File: config.mk
export PLATFORM = asap7
export DESIGN_NAME = tt_bin_clock_input_cond
export DESIGN_NICKNAME = d
export VERILOG_FILES = /design/src/rtl/tt_bin_clock_input_cond.sv
export SDC_FILE = /design/constraint.sdc
export NUM_CORES = 1
export LEC_CHECK = 0
export CAP_MARGIN = 20
export CORE_MARGIN = 2
export CORE_UTILIZATION = 35
export CORNER = TC
export DETAILED_ROUTE_END_ITERATION = 12
export DONT_BUFFER_PORTS = 1
export GPL_TIMING_DRIVEN = 0
export HOLD_SLACK_MARGIN = 10.0
export MAX_ROUTING_LAYER = M5
export PLACE_DENSITY = 0.54
export SYNTH_ARGS = -nofsm -noshare
export SYNTH_HDL_FRONTEND = slang
export SYNTH_SLANG_ARGS = --single-unit
File: constraint.sdc
# times in ps, capacitances in fF
create_clock -name clk_i -period 520 [get_ports clk_i]
set_clock_uncertainty 10 [all_clocks]
set_input_delay 26 -clock clk_i [delete_from_list [all_inputs] [get_ports clk_i]]
set_output_delay 26 -clock clk_i [all_outputs]
set_load 2 [all_outputs]
File: src/rtl/tt_bin_clock_input_cond.sv
// Input conditioner for the binary clock core: synchronises and debounces the
// raw board switches and buttons, presents the time-set and inc/dec levels,
// and turns hour/minute/seconds button presses into single-cycle step pulses
// with hold-to-auto-repeat.
module tt_bin_clock_input_cond #(
  parameter int SYNC_STAGES     = 2,
  parameter int DEBOUNCE_CYCLES = 3,
  parameter int REPEAT_DELAY    = 50,
  parameter int REPEAT_PERIOD   = 10
) (
  input  logic clk_i,
  input  logic reset_ni,
  input  logic time_set_sw_i,
  input  logic id_sw_i,
  input  logic hour_btn_i,
  input  logic minute_btn_i,
  input  logic seconds_btn_i,
  output logic time_set_o,
  output logic id_switch_o,
  output logic hour_id_o,
  output logic minute_id_o,
  output logic seconds_id_o
);

  localparam int NIN = 5;
  localparam int DCW = $clog2(DEBOUNCE_CYCLES) + 1;
  // REPEAT_DELAY >= REPEAT_PERIOD, so one width covers both repeat counts.
  localparam int RCW = $clog2(REPEAT_DELAY) + 1;
  localparam logic [DCW-1:0] DB_LAST     = DCW'(DEBOUNCE_CYCLES - 1);
  localparam logic [RCW-1:0] DELAY_LAST  = RCW'(REPEAT_DELAY - 1);
  localparam logic [RCW-1:0] PERIOD_LAST = RCW'(REPEAT_PERIOD - 1);

  typedef enum logic [1:0] {
    ST_IDLE   = 2'd0,
    ST_DELAY  = 2'd1,
    ST_REPEAT = 2'd2
  } state_e;

  // Bit order of every 5-bit input vector: [0]=time_set, [1]=id,
  // [2]=hour, [3]=minute, [4]=seconds.
  logic [NIN-1:0] raw;
  assign raw = {seconds_btn_i, minute_btn_i, hour_btn_i, id_sw_i, time_set_sw_i};

  logic [SYNC_STAGES-1:0][NIN-1:0] sync_q;
  logic [NIN-1:0]                  sync_s;
  logic [NIN-1:0]                  deb_q;
  logic [DCW-1:0]                  dcnt_q [NIN];

  assign sync_s = sync_q[SYNC_STAGES-1];

  // Synchroniser chain: shift each raw input through SYNC_STAGES flops.
  always_ff @(posedge clk_i or negedge reset_ni) begin
    if (!reset_ni) begin
      sync_q <= '0;
    end else begin
      sync_q <= {sync_q[SYNC_STAGES-2:0], raw};
    end
  end

  // Debounce: the level follows the synchronised input only after it has
  // disagreed for DEBOUNCE_CYCLES consecutive cycles.
  always_ff @(posedge clk_i or negedge reset_ni) begin
    if (!reset_ni) begin
      deb_q <= '0;
      for (int i = 0; i < NIN; i++) dcnt_q[i] <= '0;
    end else begin
      for (int i = 0; i < NIN; i++) begin
        if (sync_s[i] != deb_q[i]) begin
          if (dcnt_q[i] == DB_LAST) begin
            deb_q[i]  <= sync_s[i];
            dcnt_q[i] <= '0;
          end else begin
            dcnt_q[i] <= dcnt_q[i] + DCW'(1);
          end
        end else begin
          dcnt_q[i] <= '0;
        end
      end
    end
  end

  assign time_set_o  = deb_q[0];
  assign id_switch_o = deb_q[1];

  // Step FSM signals; button vectors are [0]=hour, [1]=minute, [2]=seconds.
  state_e         state_q, state_d;
  logic [RCW-1:0] rcnt_q, rcnt_d;
  logic [2:0]     owner_q, owner_d;
  logic [2:0]     btn_prev_q;
  logic [2:0]     pulse_q, pulse_d;
  logic [2:0]     btn, rise;
  logic           press_ok, abort, fire;

  assign btn  = deb_q[4:2];
  assign rise = btn & ~btn_prev_q;
  // A press counts only if it is the sole rising button and nothing else is
  // held; a button already held when time-set rises has no rise and so waits.
  assign press_ok = deb_q[0] && $onehot(rise) && (btn == rise);
  // Leaving time-set, releasing the owner or touching any other button ends
  // the sequence.
  assign abort = !deb_q[0] || (btn != owner_q);

  // FSM state register together with repeat counter, owner and edge history.
  always_ff @(posedge clk_i or negedge reset_ni) begin
    if (!reset_ni) begin
      state_q    <= ST_IDLE;
      rcnt_q     <= '0;
      owner_q    <= '0;
      btn_prev_q <= '0;
    end else begin
      state_q    <= state_d;
      rcnt_q     <= rcnt_d;
      owner_q    <= owner_d;
      btn_prev_q <= btn;
    end
  end

  // Next-state logic: start, delay to first repeat, periodic repeat, abort.
  always_comb begin
    state_d = state_q;
    rcnt_d  = rcnt_q;
    owner_d = owner_q;
    fire    = 1'b0;
    unique case (state_q)
      ST_IDLE: begin
        if (press_ok) begin
          fire    = 1'b1;
          owner_d = rise;
          rcnt_d  = '0;
          state_d = ST_DELAY;
        end
      end
      ST_DELAY: begin
        if (abort) begin
          rcnt_d  = '0;
          state_d = ST_IDLE;
        end else if (rcnt_q == DELAY_LAST) begin
          fire    = 1'b1;
          rcnt_d  = '0;
          state_d = ST_REPEAT;
        end else begin
          rcnt_d = rcnt_q + RCW'(1);
        end
      end
      ST_REPEAT: begin
        if (abort) begin
          rcnt_d  = '0;
          state_d = ST_IDLE;
        end else if (rcnt_q == PERIOD_LAST) begin
          fire   = 1'b1;
          rcnt_d = '0;
        end else begin
          rcnt_d = rcnt_q + RCW'(1);
        end
      end
      default: begin
        rcnt_d  = '0;
        state_d = ST_IDLE;
      end
    endcase
  end

  // Output logic: a fire event selects the owning button's pulse line.
  always_comb begin
    pulse_d = fire ? owner_d : 3'b000;
  end

  // Pulse register so the step outputs come straight from flops.
  always_ff @(posedge clk_i or negedge reset_ni) begin
    if (!reset_ni) begin
      pulse_q <= '0;
    end else begin
      pulse_q <= pulse_d;
    end
  end

  assign hour_id_o    = pulse_q[0];
  assign minute_id_o  = pulse_q[1];
  assign seconds_id_o = pulse_q[2];

endmodule

==> reports/qor.csv, run 1 <==
metric,value,unit
sequential share of power,45.2,%
sw power,0.137,mW
DR DRC count,0,
vias per inst,5.69,
worst stage delay on the critical path,93,ps
Clock Root Buffer,BUFx2,
Worst Path Arrival,333,ps
synth cell count leaders,"48 x DFFASRHQNx1, 41 x INVx1, 15 x OR3x1, 12 x AND2x2, 12 x AND3x1",
Initial Utilization,36.5,%
Async SR Flop Fraction,100,%
post-synth cell types,34,
CP max stage cell,DFFASRHQNx1,
unrepaired setup endpoints after global routing,no,
"Clk Latency, worst-skew pair",57,ps
VDD IR max,2470,uV
minimum clock period,301,ps
via count,2105,
fin cells,370,
first-pass GRT wire length,905,microns
pwr/cell area,8790,nW/um^2
fraction of layout cells with a size suffix above 1,29.7,%
cts bufs inserted,5,
synthesized flop and latch total,48,
Worst Hold Class,in2reg,
Antenna Violating Nets Remaining,0,
critical path's top delay family,flip-flops,
WP buf/inv,2,
post-CTS resize count,0,
YS warnings,1,
die width,13.8,microns
placed instance count,333,
WP data required,551,ps
number of global-route vias before repair,2014,
CTS sink cnt,48,
area share of the largest cell type after synthesis,54.2,%
initial DRC count,103,
Buffers on Ports,0,
Area contributors post-synth,"DFFASRHQNx1 54%, INVx1 5.3%, OR3x1 3.9%, OA211x2 3.8%, AND2x2 3.1%",
CP cell instances,INVx2 -> AO211x2 -> AO221x1 -> BUFx2 -> AND2x2 -> AO221x2,
Die ar.,190,sq um
top-count cell post-synth,DFFASRHQNx1,
all-layer global routing usage,4.61,%
Setup TNS Final,0,ps
CTS tree,built,
cell internal pwr,0.220,mW
CP endpoint kind,flop,
# diodes,0,
area grow syn2layout,21.1,%
Slew headroom,34.9,%
drt total wl,536,microns
IO Count,12,
cell taking the most area after synthesis,DFFASRHQNx1,
outcome,completed,
Comb pwr share,37.5,%
worst slew pin tran,208,ps
DP HPWL,364,microns
CP startpoint kind,flop,
Clock Tree Buf Depth,2,
Syn Inst Count,216,
period utilisation layout,57.9,%
Peak Freq,3320,MHz
switching part of the total,38.3,%
WP depth,6,
Final GP Congestion,0.614,
critical path peak fanout,7,
Worst-path clk slew,46,ps
drt pass-1 iters,4,
Clk pwr share,17.3,%
cells on worst reg2reg path,6,
largest net degree at the start of global routing,48,
Avg WL per Cell,1.45,microns
register area share after synthesis,54.2,%
DIE HEIGHT,13.8,microns
Synth Cell Area,33.5,sq um
final count of pins violating max slew,0,
worst hold path depth,5,
Main synth FF type,DFFASRHQNx1,
endpoints failing setup,0,
Leak Pwr,26.2,nW
Avg Inst Size Synth,0.155,sq um
total core area,91.9,sq um
max cap viols,0,
final core utilization,44.2,%
Rows,35,
Nets,306,
Final Hold Fails,0,
H-tree depth,2,
WS Path Type,reg2reg,
total congestion overflow,0,
## flip-flops by register name, summed over array words and instances, names as in the netlist
register / count
pulse_q: 3
sync_q: 5
rcnt_q: 7
owner_q: 3
btn_prev_q: 3
dcnt_q: 15
state_q: 2
deb_q: 5
sync_s: 5
## kinds of logic after synthesis
logic type      count (synthesis)  share of synthesized area (%)
simple gates                   65                           18.1
compound gates                 46                           16.1
flops                          48                           54.2
xor+xnor                        9                           4.43
other cells                     1                          0.130
buf+inv                        47                           6.95
## layout by cell type, fill, tap and decap left out, types with 2 or more instances in the layout
cell and n:
AND2x2 12, AND3x1 12, AND4x1 7, AO21x1 9, AO221x2 2, AO32x1 3, AOI21x1 5, BUFx2 35
BUFx6f 2, DFFASRHQNx1 48, INVx1 41, INVx2 3, NOR2x1 8, OA211x2 11, OA21x2 7, OA22x2 2
OAI21x1 3, OR3x1 15, OR4x1 4, TIEHIx1 48, XNOR2x1 3, XOR2x2 5
## worst register-to-register path, stage delays in order, from the launching register on
cell and delay [ps]:
DFFASRHQNx1 93, INVx2 28, AO211x2 34, AO221x1 24
BUFx2 30, AND2x2 33, AO221x2 34
## area by class of cell
cell class / count / area (sq um)
clock buffer: 7 / 0.744
multi-input combinational: 120 / 13.0
clock inverter: 1 / 0.117
inverter: 44 / 1.97
tap: 70 / 2.04
timing repair buffer: 29 / 2.11
sequential: 48 / 18.2
fill: 450 / 51.2
buffer: 3 / 0.365
tie: 48 / 2.10
## repair_timing
action | 4_1_cts | 5_1_grt
setup buffers | 0 | 0
endpoints found under the hold margin | 53 | 0
hold buffers | 29 | 0
setup endpoints to repair | 0 | 0
## through the flow
stage | area [sq um] | setup WS [ps] | total power [mW] | hold slack (ps)
final | 40.6 | 219 | 0.357 | 17.6
after global routing | 40.6 | 207 | 0.374 | 13.7
after CTS | 40.6 | 217 | 0.361 | 13.8
after detailed placement | 37.6 | 226 | 0.294 | -3.99
after global placement | 37.6 | 225 | 0.293 | -3.82
after floorplan | 35.6 | 244 | 0.278 | -5.16
## power by group through the flow
stage / registers (mW) / clock network (mW) / logic, mW
detailed placement: 0.165 / 0 / 0.129
finish: 0.162 / 0.0618 / 0.134
CTS: 0.162 / 0.0640 / 0.135
global placement: 0.165 / 0 / 0.128
floorplan: 0.161 / 0 / 0.117
global route: 0.165 / 0.0667 / 0.142
## final timing paths
kind                                            from               endpoint  slack [ps]
worst max-delay path            deb_q[2]$_DFFE_PN0P_  rcnt_q[2]$_DFFE_PN0P_         219
max in group asynchronous                   reset_ni    dcnt_q[9]$_DFF_PN0_         387
worst max register to register  deb_q[2]$_DFFE_PN0P_  rcnt_q[2]$_DFFE_PN0P_         219
worst min-delay path                    minute_btn_i    sync_q[3]$_DFF_PN0_          18
min in group asynchronous                   reset_ni   dcnt_q[10]$_DFF_PN0_          22
worst min register to register   sync_q[2]$_DFF_PN0_    sync_s[2]$_DFF_PN0_          34
## metal layers
layer  up-vias  wire [microns]  track usage [%]
M1         843               -                -
M3          57             247             6.40
M5           0              15             1.17
M2        1194             237             8.27
M6           0               0                -
M7           -               0                -
M4          11              35             1.54
No activity file was read; power rests on OpenSTA's default activity.
==> run 2: changes to the inputs <==
--- a/config.mk
+++ b/config.mk
@@ -5,6 +5,7 @@
 export SDC_FILE = /design/constraint.sdc
 export NUM_CORES = 1
 export LEC_CHECK = 0
+export ABC_AREA = 1
 export CAP_MARGIN = 20
 export CORE_MARGIN = 2
 export CORE_UTILIZATION = 35
@@ -14,7 +15,7 @@
 export GPL_TIMING_DRIVEN = 0
 export HOLD_SLACK_MARGIN = 10.0
 export MAX_ROUTING_LAYER = M5
-export PLACE_DENSITY = 0.54
+export PLACE_DENSITY = 0.56
 export SYNTH_ARGS = -nofsm -noshare
 export SYNTH_HDL_FRONTEND = slang
 export SYNTH_SLANG_ARGS = --single-unit
==> constraint.sdc (replaced) <==
# times in ps, capacitances in fF
create_clock -name clk_i -period 255 [get_ports clk_i]
set_clock_uncertainty 10 [all_clocks]
set_input_delay 12.75 -clock clk_i [delete_from_list [all_inputs] [get_ports clk_i]]
set_output_delay 12.75 -clock clk_i [all_outputs]
set_load 2 [all_outputs]
==> reports/qor.csv, run 2 <==
metric,value,unit,change
Reg with most FFs,dcnt_q,,
Main synth FF type,DFFASRHQNx1,,
Avg WL per Cell,1.28,microns,-12%
Area contributors post-synth,"DFFASRHQNx1 50%, INVx1 5.0%, NOR2x2 4.4%, OAI21x1 4.1%, XOR2x2 3.9%",,
Clk pwr share,11.7,%,-5.6 points
WS Path Type,reg2reg,,
first-pass GRT wire length,902,microns,-0.33%
cell taking the most area after synthesis,DFFASRHQNx1,,
pwr/cell area,19300,nW/um^2,+120%
Final GP Congestion,0.578,,-5.9%
failing checks,setup timing,,
Worst Path Arrival,308,ps,-24 ps
vias per inst,5.30,,-6.9%
number of global-route vias before repair,2109,,+4.7%
final instance area,44.8,sq um,+10%
M3 WL,279,microns,+13%
fraction of layout cells with a size suffix above 1,32.2,%,+2.6 points
Leak Pwr,29.5,nW,+13%
CP max stage cell,DFFASRHQNx1,,
drt total wl,524,microns,-2.2%
VDD IR max,5860,uV,+140%
synthesized flop and latch total,48,,unchanged
post-synth cell types,32,,-5.9%
"commonest non-fill, non-tap cells in the layout","48 x DFFASRHQNx1, 48 x TIEHIx1, 42 x INVx1",,
period utilisation layout,104,%,+46 points
placed instance count,357,,+7.2%
worst setup margin,-10.1,ps,-229 ps
total congestion overflow,0,,unchanged
Rows,37,,+5.7%
CTS sink cnt,48,,unchanged
IO Count,12,,unchanged
dpl ws,-24.9,ps,-250 ps
Placement Cell Area,40.8,sq um,+8.4%
synth cell count leaders,"48 x DFFASRHQNx1, 42 x INVx1, 16 x AO21x1, 15 x NOR2x1",,
DIE HEIGHT,14.2,microns,+3.2%
Worst Hold Class,in2async,,
critical path's top delay family,simple AND/OR/NAND/NOR gates,,
Peak Freq,3770,MHz,+14%
area grow syn2layout,22.5,%,
DRT M2 WL,208,microns,-12%
highest metal used,M5,,
CTS tree,built,,
endpoints failing setup,11,,+11
Die ar.,202,sq um,+6.4%
CP endpoint kind,flop,,
final core utilization,44.2,%,about the same
hold slack,11.9,ps,-5.70 ps
"most used cell, CP",NOR2x2,,
DR DRC count,0,,unchanged
H-tree depth,2,,unchanged
via count,2167,,+2.9%
register area share after synthesis,49.7,%,-4.5 points
final count of pins violating max slew,0,,unchanged
unrepaired setup endpoints after global routing,yes,,
Initial Utilization,36.1,%,-0.44 points
total core area,101,sq um,+10%
Clock Root Buffer,BUFx2,,
switching part of the total,44.2,%,+5.9 points
Buffers on Ports,0,,unchanged
Worst-path clk slew,44,ps,-2 ps
cell internal pwr,0.482,mW,+120%
"Clk Latency, worst-skew pair",57,ps,about the same
number of flip-flops under the largest register name,15,,unchanged
initial DRC count,39,,-62%
worst slew pin tran,209,ps,+1.08 ps
CP startpoint kind,flop,,
top-count cell post-synth,DFFASRHQNx1,,
Comb pwr share,50.8,%,+13 points
Synth Cell Area,36.6,sq um,+9.1%
DP HPWL,363,microns,-0.44%
largest net degree at the start of global routing,49,,+2.1%
max cap viols,0,,unchanged
WP buf/inv,2,,unchanged
drt pass-1 iters,3,,-1
# diodes,0,,unchanged
Regs by FF count,"dcnt_q: 15 flops, rcnt_q: 7 flops",,
sequential share of power,37.5,%,-7.7 points
register area,18.2,sq um,unchanged
cts bufs inserted,5,,unchanged
worst stage delay on the critical path,68,ps,-25 ps
Syn Inst Count,236,,+9.3%
WP data required,298,ps,-253 ps
FILL cells,517,,+15%
Power Total,0.865,mW,+140%
Nets,341,,+11%
M4 WL,23,microns,-34%
outcome,finished with violations,,
fin cells,409,,+11%
critical path peak fanout,7,,unchanged
Async SR Flop Fraction,100,%,unchanged
die width,14.2,microns,+3.2%
Final Hold Fails,0,,unchanged
Clock Tree Buf Depth,2,,unchanged
Setup TNS Final,-71.1,ps,-71.1 ps
Avg Inst Size Synth,0.155,sq um,-0.16%
YS warnings,1,,unchanged
Antenna Violating Nets Remaining,0,,unchanged
sw power,0.383,mW,+180%
CP cell instances,BUFx12 -> INVx8 -> NAND2x2 -> AOI21x1 -> NOR2x2 -> NOR2x2 -> NOR2x2 -> NAND2x1 -> OAI21x1,,
multi-input logic area,15.4,sq um,+19%
minimum clock period,265,ps,-36.0 ps
area share of the largest cell type after synthesis,49.7,%,-4.5 points
all-layer global routing usage,4.42,%,-0.19 points
Slew headroom,34.6,%,-0.34 points
-- run 2: tightest hold or removal path, stage by stage --
cell   delay [ps]
BUFx2          13
BUFx2          16
BUFx2          87
-- run 2: cells by family after synthesis --
kind of cell | share of synthesized area (%)
simple gates | 23.9
buf+inv | 8.13
flops | 49.7
compound gates | 12.7
xor+xnor | 5.34
other cells | 0.120
-- run 2: path summary, 6_finish.rpt --
check | start | endpoint | slack, ps | cells after the start
min in group clk_i | minute_btn_i | sync_q[3]$_DFF_PN0_ | 23 | 6
max | deb_q[3]$_DFFE_PN0P_ | rcnt_q[3]$_DFFE_PN0P_ | -10 | 9
max reg2reg | deb_q[3]$_DFFE_PN0P_ | rcnt_q[3]$_DFFE_PN0P_ | -10 | 9
min reg2reg | sync_q[2]$_DFF_PN0_ | sync_s[2]$_DFF_PN0_ | 29 | 1
min | reset_ni | sync_q[3]$_DFF_PN0_ | 12 | 3
max in group asynchronous | reset_ni | dcnt_q[10]$_DFF_PN0_ | 178 | 3
-- run 2: metal layers --
metal / up-vias / GRT usage, %
M2: 1225 / 7.24
M5: 0 / 0.813
M4: 13 / 1.21
M7: - / -
M1: 879 / -
M6: 0 / -
M3: 50 / 7.16
-- run 2: layout make-up --
class,count,share of cell area (%)
sequential,48,40.6
clock inverter,1,0.228
clock buffer,7,1.14
tie,48,4.68
inverter,51,5.73
buffer,2,0.846
timing repair buffer,44,7.51
tap,74,4.81
multi-input combinational,134,34.5
-- run 2: what timing repair did --
item                                    4_1_cts  5_1_grt
pin swaps                                    16        6
hold buffers                                 33        0
endpoints found under the setup margin       13       14
gates resized for setup                       1        1
setup buffers                                 9        2
hold endpoints to repair                     53        0
-- run 2: power by group through the flow --
stage	logic [mW]	clock network [mW]	registers (mW)
CTS	0.440	0.105	0.324
finish	0.440	0.101	0.324
floorplan	0.375	0	0.328
detailed placement	0.403	0	0.334
global placement	0.399	0	0.333
global route	0.465	0.111	0.329
==> run 3: changes to the inputs <==
--- a/config.mk
+++ b/config.mk
@@ -16,6 +16,7 @@
 export HOLD_SLACK_MARGIN = 10.0
 export MAX_ROUTING_LAYER = M5
 export PLACE_DENSITY = 0.56
+export SETUP_SLACK_MARGIN = 5.0
 export SYNTH_ARGS = -nofsm -noshare
 export SYNTH_HDL_FRONTEND = slang
 export SYNTH_SLANG_ARGS = --single-unit
==> reports/qor.csv, run 3 (synthesis results as in run 2) <==
metric,value,unit,change
largest net degree at the start of global routing,49,,unchanged
unrepaired setup endpoints after global routing,yes,,
flop2flop setup slack,-11,ps,about the same
DP HPWL,363,microns,unchanged
drt total wl,525,microns,+0.19%
H-tree depth,2,,unchanged
number of flip-flops under the largest register name,15,,unchanged
worst slew pin tran,209,ps,+0.0738 ps
Worst-path clk slew,44,ps,about the same
Peak Freq,3770,MHz,-0.16%
Die ar.,202,sq um,unchanged
vias per inst,5.29,,about the same
Regs by FF count,"dcnt_q: 15 flops, rcnt_q: 7 flops",,
worst flop-to-flop path startpoint,deb_q[3]$_DFFE_PN0P_,,
"Clk Latency, worst-skew pair",57,ps,about the same
FILL cells,517,,unchanged
CP startpoint kind,flop,,
IO Count,12,,unchanged
number of global-route vias before repair,2109,,unchanged
WP data required,298,ps,about the same
area grow syn2layout,22.5,%,unchanged
all-layer global routing usage,4.42,%,unchanged
outcome,finished with violations,,
WS Path Type,reg2reg,,
Avg WL per Cell,1.28,microns,+0.19%
initial DRC count,39,,unchanged
final count of pins violating max slew,0,,unchanged
endpoints failing setup,11,,unchanged
max cap viols,0,,unchanged
reg2reg end,rcnt_q[3]$_DFFE_PN0P_,,
minimum clock period,266,ps,+0.412 ps
total core area,101,sq um,unchanged
first-pass GRT wire length,902,microns,unchanged
Antenna Violating Nets Remaining,0,,unchanged
Reg with most FFs,dcnt_q,,
Nets,341,,unchanged
critical path peak fanout,7,,unchanged
Leak Pwr,29.5,nW,about the same
Setup TNS Final,-72.7,ps,-1.58 ps
fraction of layout cells with a size suffix above 1,32.2,%,unchanged
die width,14.2,microns,unchanged
DIE HEIGHT,14.2,microns,unchanged
total congestion overflow,0,,unchanged
Buffers on Ports,0,,unchanged
Clock Tree Buf Depth,2,,unchanged
Rows,37,,unchanged
Clock Root Buffer,BUFx2,,
# diodes,0,,unchanged
Worst Hold Class,in2async,,
VDD IR max,5870,uV,+0.14%
register area,18.2,sq um,unchanged
cts bufs inserted,5,,unchanged
cells on worst reg2reg path,9,,unchanged
Final GP Congestion,0.578,,unchanged
"commonest non-fill, non-tap cells in the layout","48 x DFFASRHQNx1, 48 x TIEHIx1, 42 x INVx1",,
DR DRC count,0,,unchanged
failing checks,setup timing,,
via count,2165,,-0.092%
dpl ws,-24.9,ps,unchanged
CTS tree,built,,
CP endpoint kind,flop,,
Slew headroom,34.6,%,about the same
Initial Utilization,36.1,%,unchanged
multi-input logic area,15.4,sq um,unchanged
pwr/cell area,19300,nW/um^2,about the same
CTS sink cnt,48,,unchanged
Worst Path Arrival,309,ps,about the same
Power Total,0.865,mW,about the same
period utilisation layout,104,%,+0.16 points
drt pass-1 iters,3,,unchanged
worst setup margin,-10.5,ps,-0.412 ps
Final Hold Fails,0,,unchanged
run 3: how the worst max path moves through the flow:
stage | endpoint | start
finish | rcnt_q[3]$_DFFE_PN0P_ | deb_q[3]$_DFFE_PN0P_
global route | rcnt_q[6]$_DFFE_PN0P_ | deb_q[2]$_DFFE_PN0P_
CTS | pulse_q[0]$_DFF_PN0_ | deb_q[2]$_DFFE_PN0P_
detailed placement | rcnt_q[4]$_DFFE_PN0P_ | deb_q[2]$_DFFE_PN0P_
global placement | rcnt_q[5]$_DFFE_PN0P_ | deb_q[2]$_DFFE_PN0P_
floorplan | rcnt_q[6]$_DFFE_PN0P_ | deb_q[2]$_DFFE_PN0P_
run 3: power breakdown:
part	internal (mW)	leakage, nW	switching [mW]	total (mW)
Combinational	0.190	21.2	0.250	0.440
Sequential	0.262	7.69	0.0624	0.324
Clock	0.0304	0.605	0.0706	0.101
run 3: worst max-delay path, stage by stage, from the launching register on:
cell	delay, ps
DFFASRHQNx1	68
BUFx12	32
INVx8	9
NAND2x2	11
AOI21x1	19
NOR2x2	19
NOR2x2	24
NOR2x2	30
NAND2x1	24
OAI21x1	13
run 3: layout make-up:
cell class / count / area share, %
Multi-Input combinational cell: 134 / 34.5
Tie cell: 48 / 4.68
Tap cell: 74 / 4.81
Clock inverter: 1 / 0.228
Timing Repair Buffer: 44 / 7.51
Clock buffer: 7 / 1.14
Buffer: 2 / 0.846
Sequential cell: 48 / 40.6
Inverter: 51 / 5.73
run 3: routing by layer:
metal	vias up	track usage [%]	wire length, microns	share of wire, %
M6	0	-	0	0
M3	50	7.16	280	53
M4	13	1.21	23	4.4
M1	879	-	-	-
M7	-	-	0	0
M5	0	0.813	13	2.5
M2	1223	7.24	208	40
run 3: stage by stage:
step | hold slack (ps) | cell area [sq um] | util [%] | std cells
final | 11.9 | 44.8 | 44.2 | 409
after global routing | 17.7 | 44.8 | 44.2 | 409
after CTS | 17.3 | 44.6 | 44.0 | 407
after detailed placement | -16.4 | 40.8 | 40.2 | 357
after global placement | -16.3 | 40.8 | 40.2 | 357
after floorplan | -18.4 | 38.7 | - | 283
run 3: repair_timing:
item,in CTS,in global routing
hold buffers,33,0
endpoints found under the hold margin,53,0
setup endpoints to repair,14,15
setup buffers,9,2
resized for setup,1,1
pin swaps,17,6
gates cloned,0,0
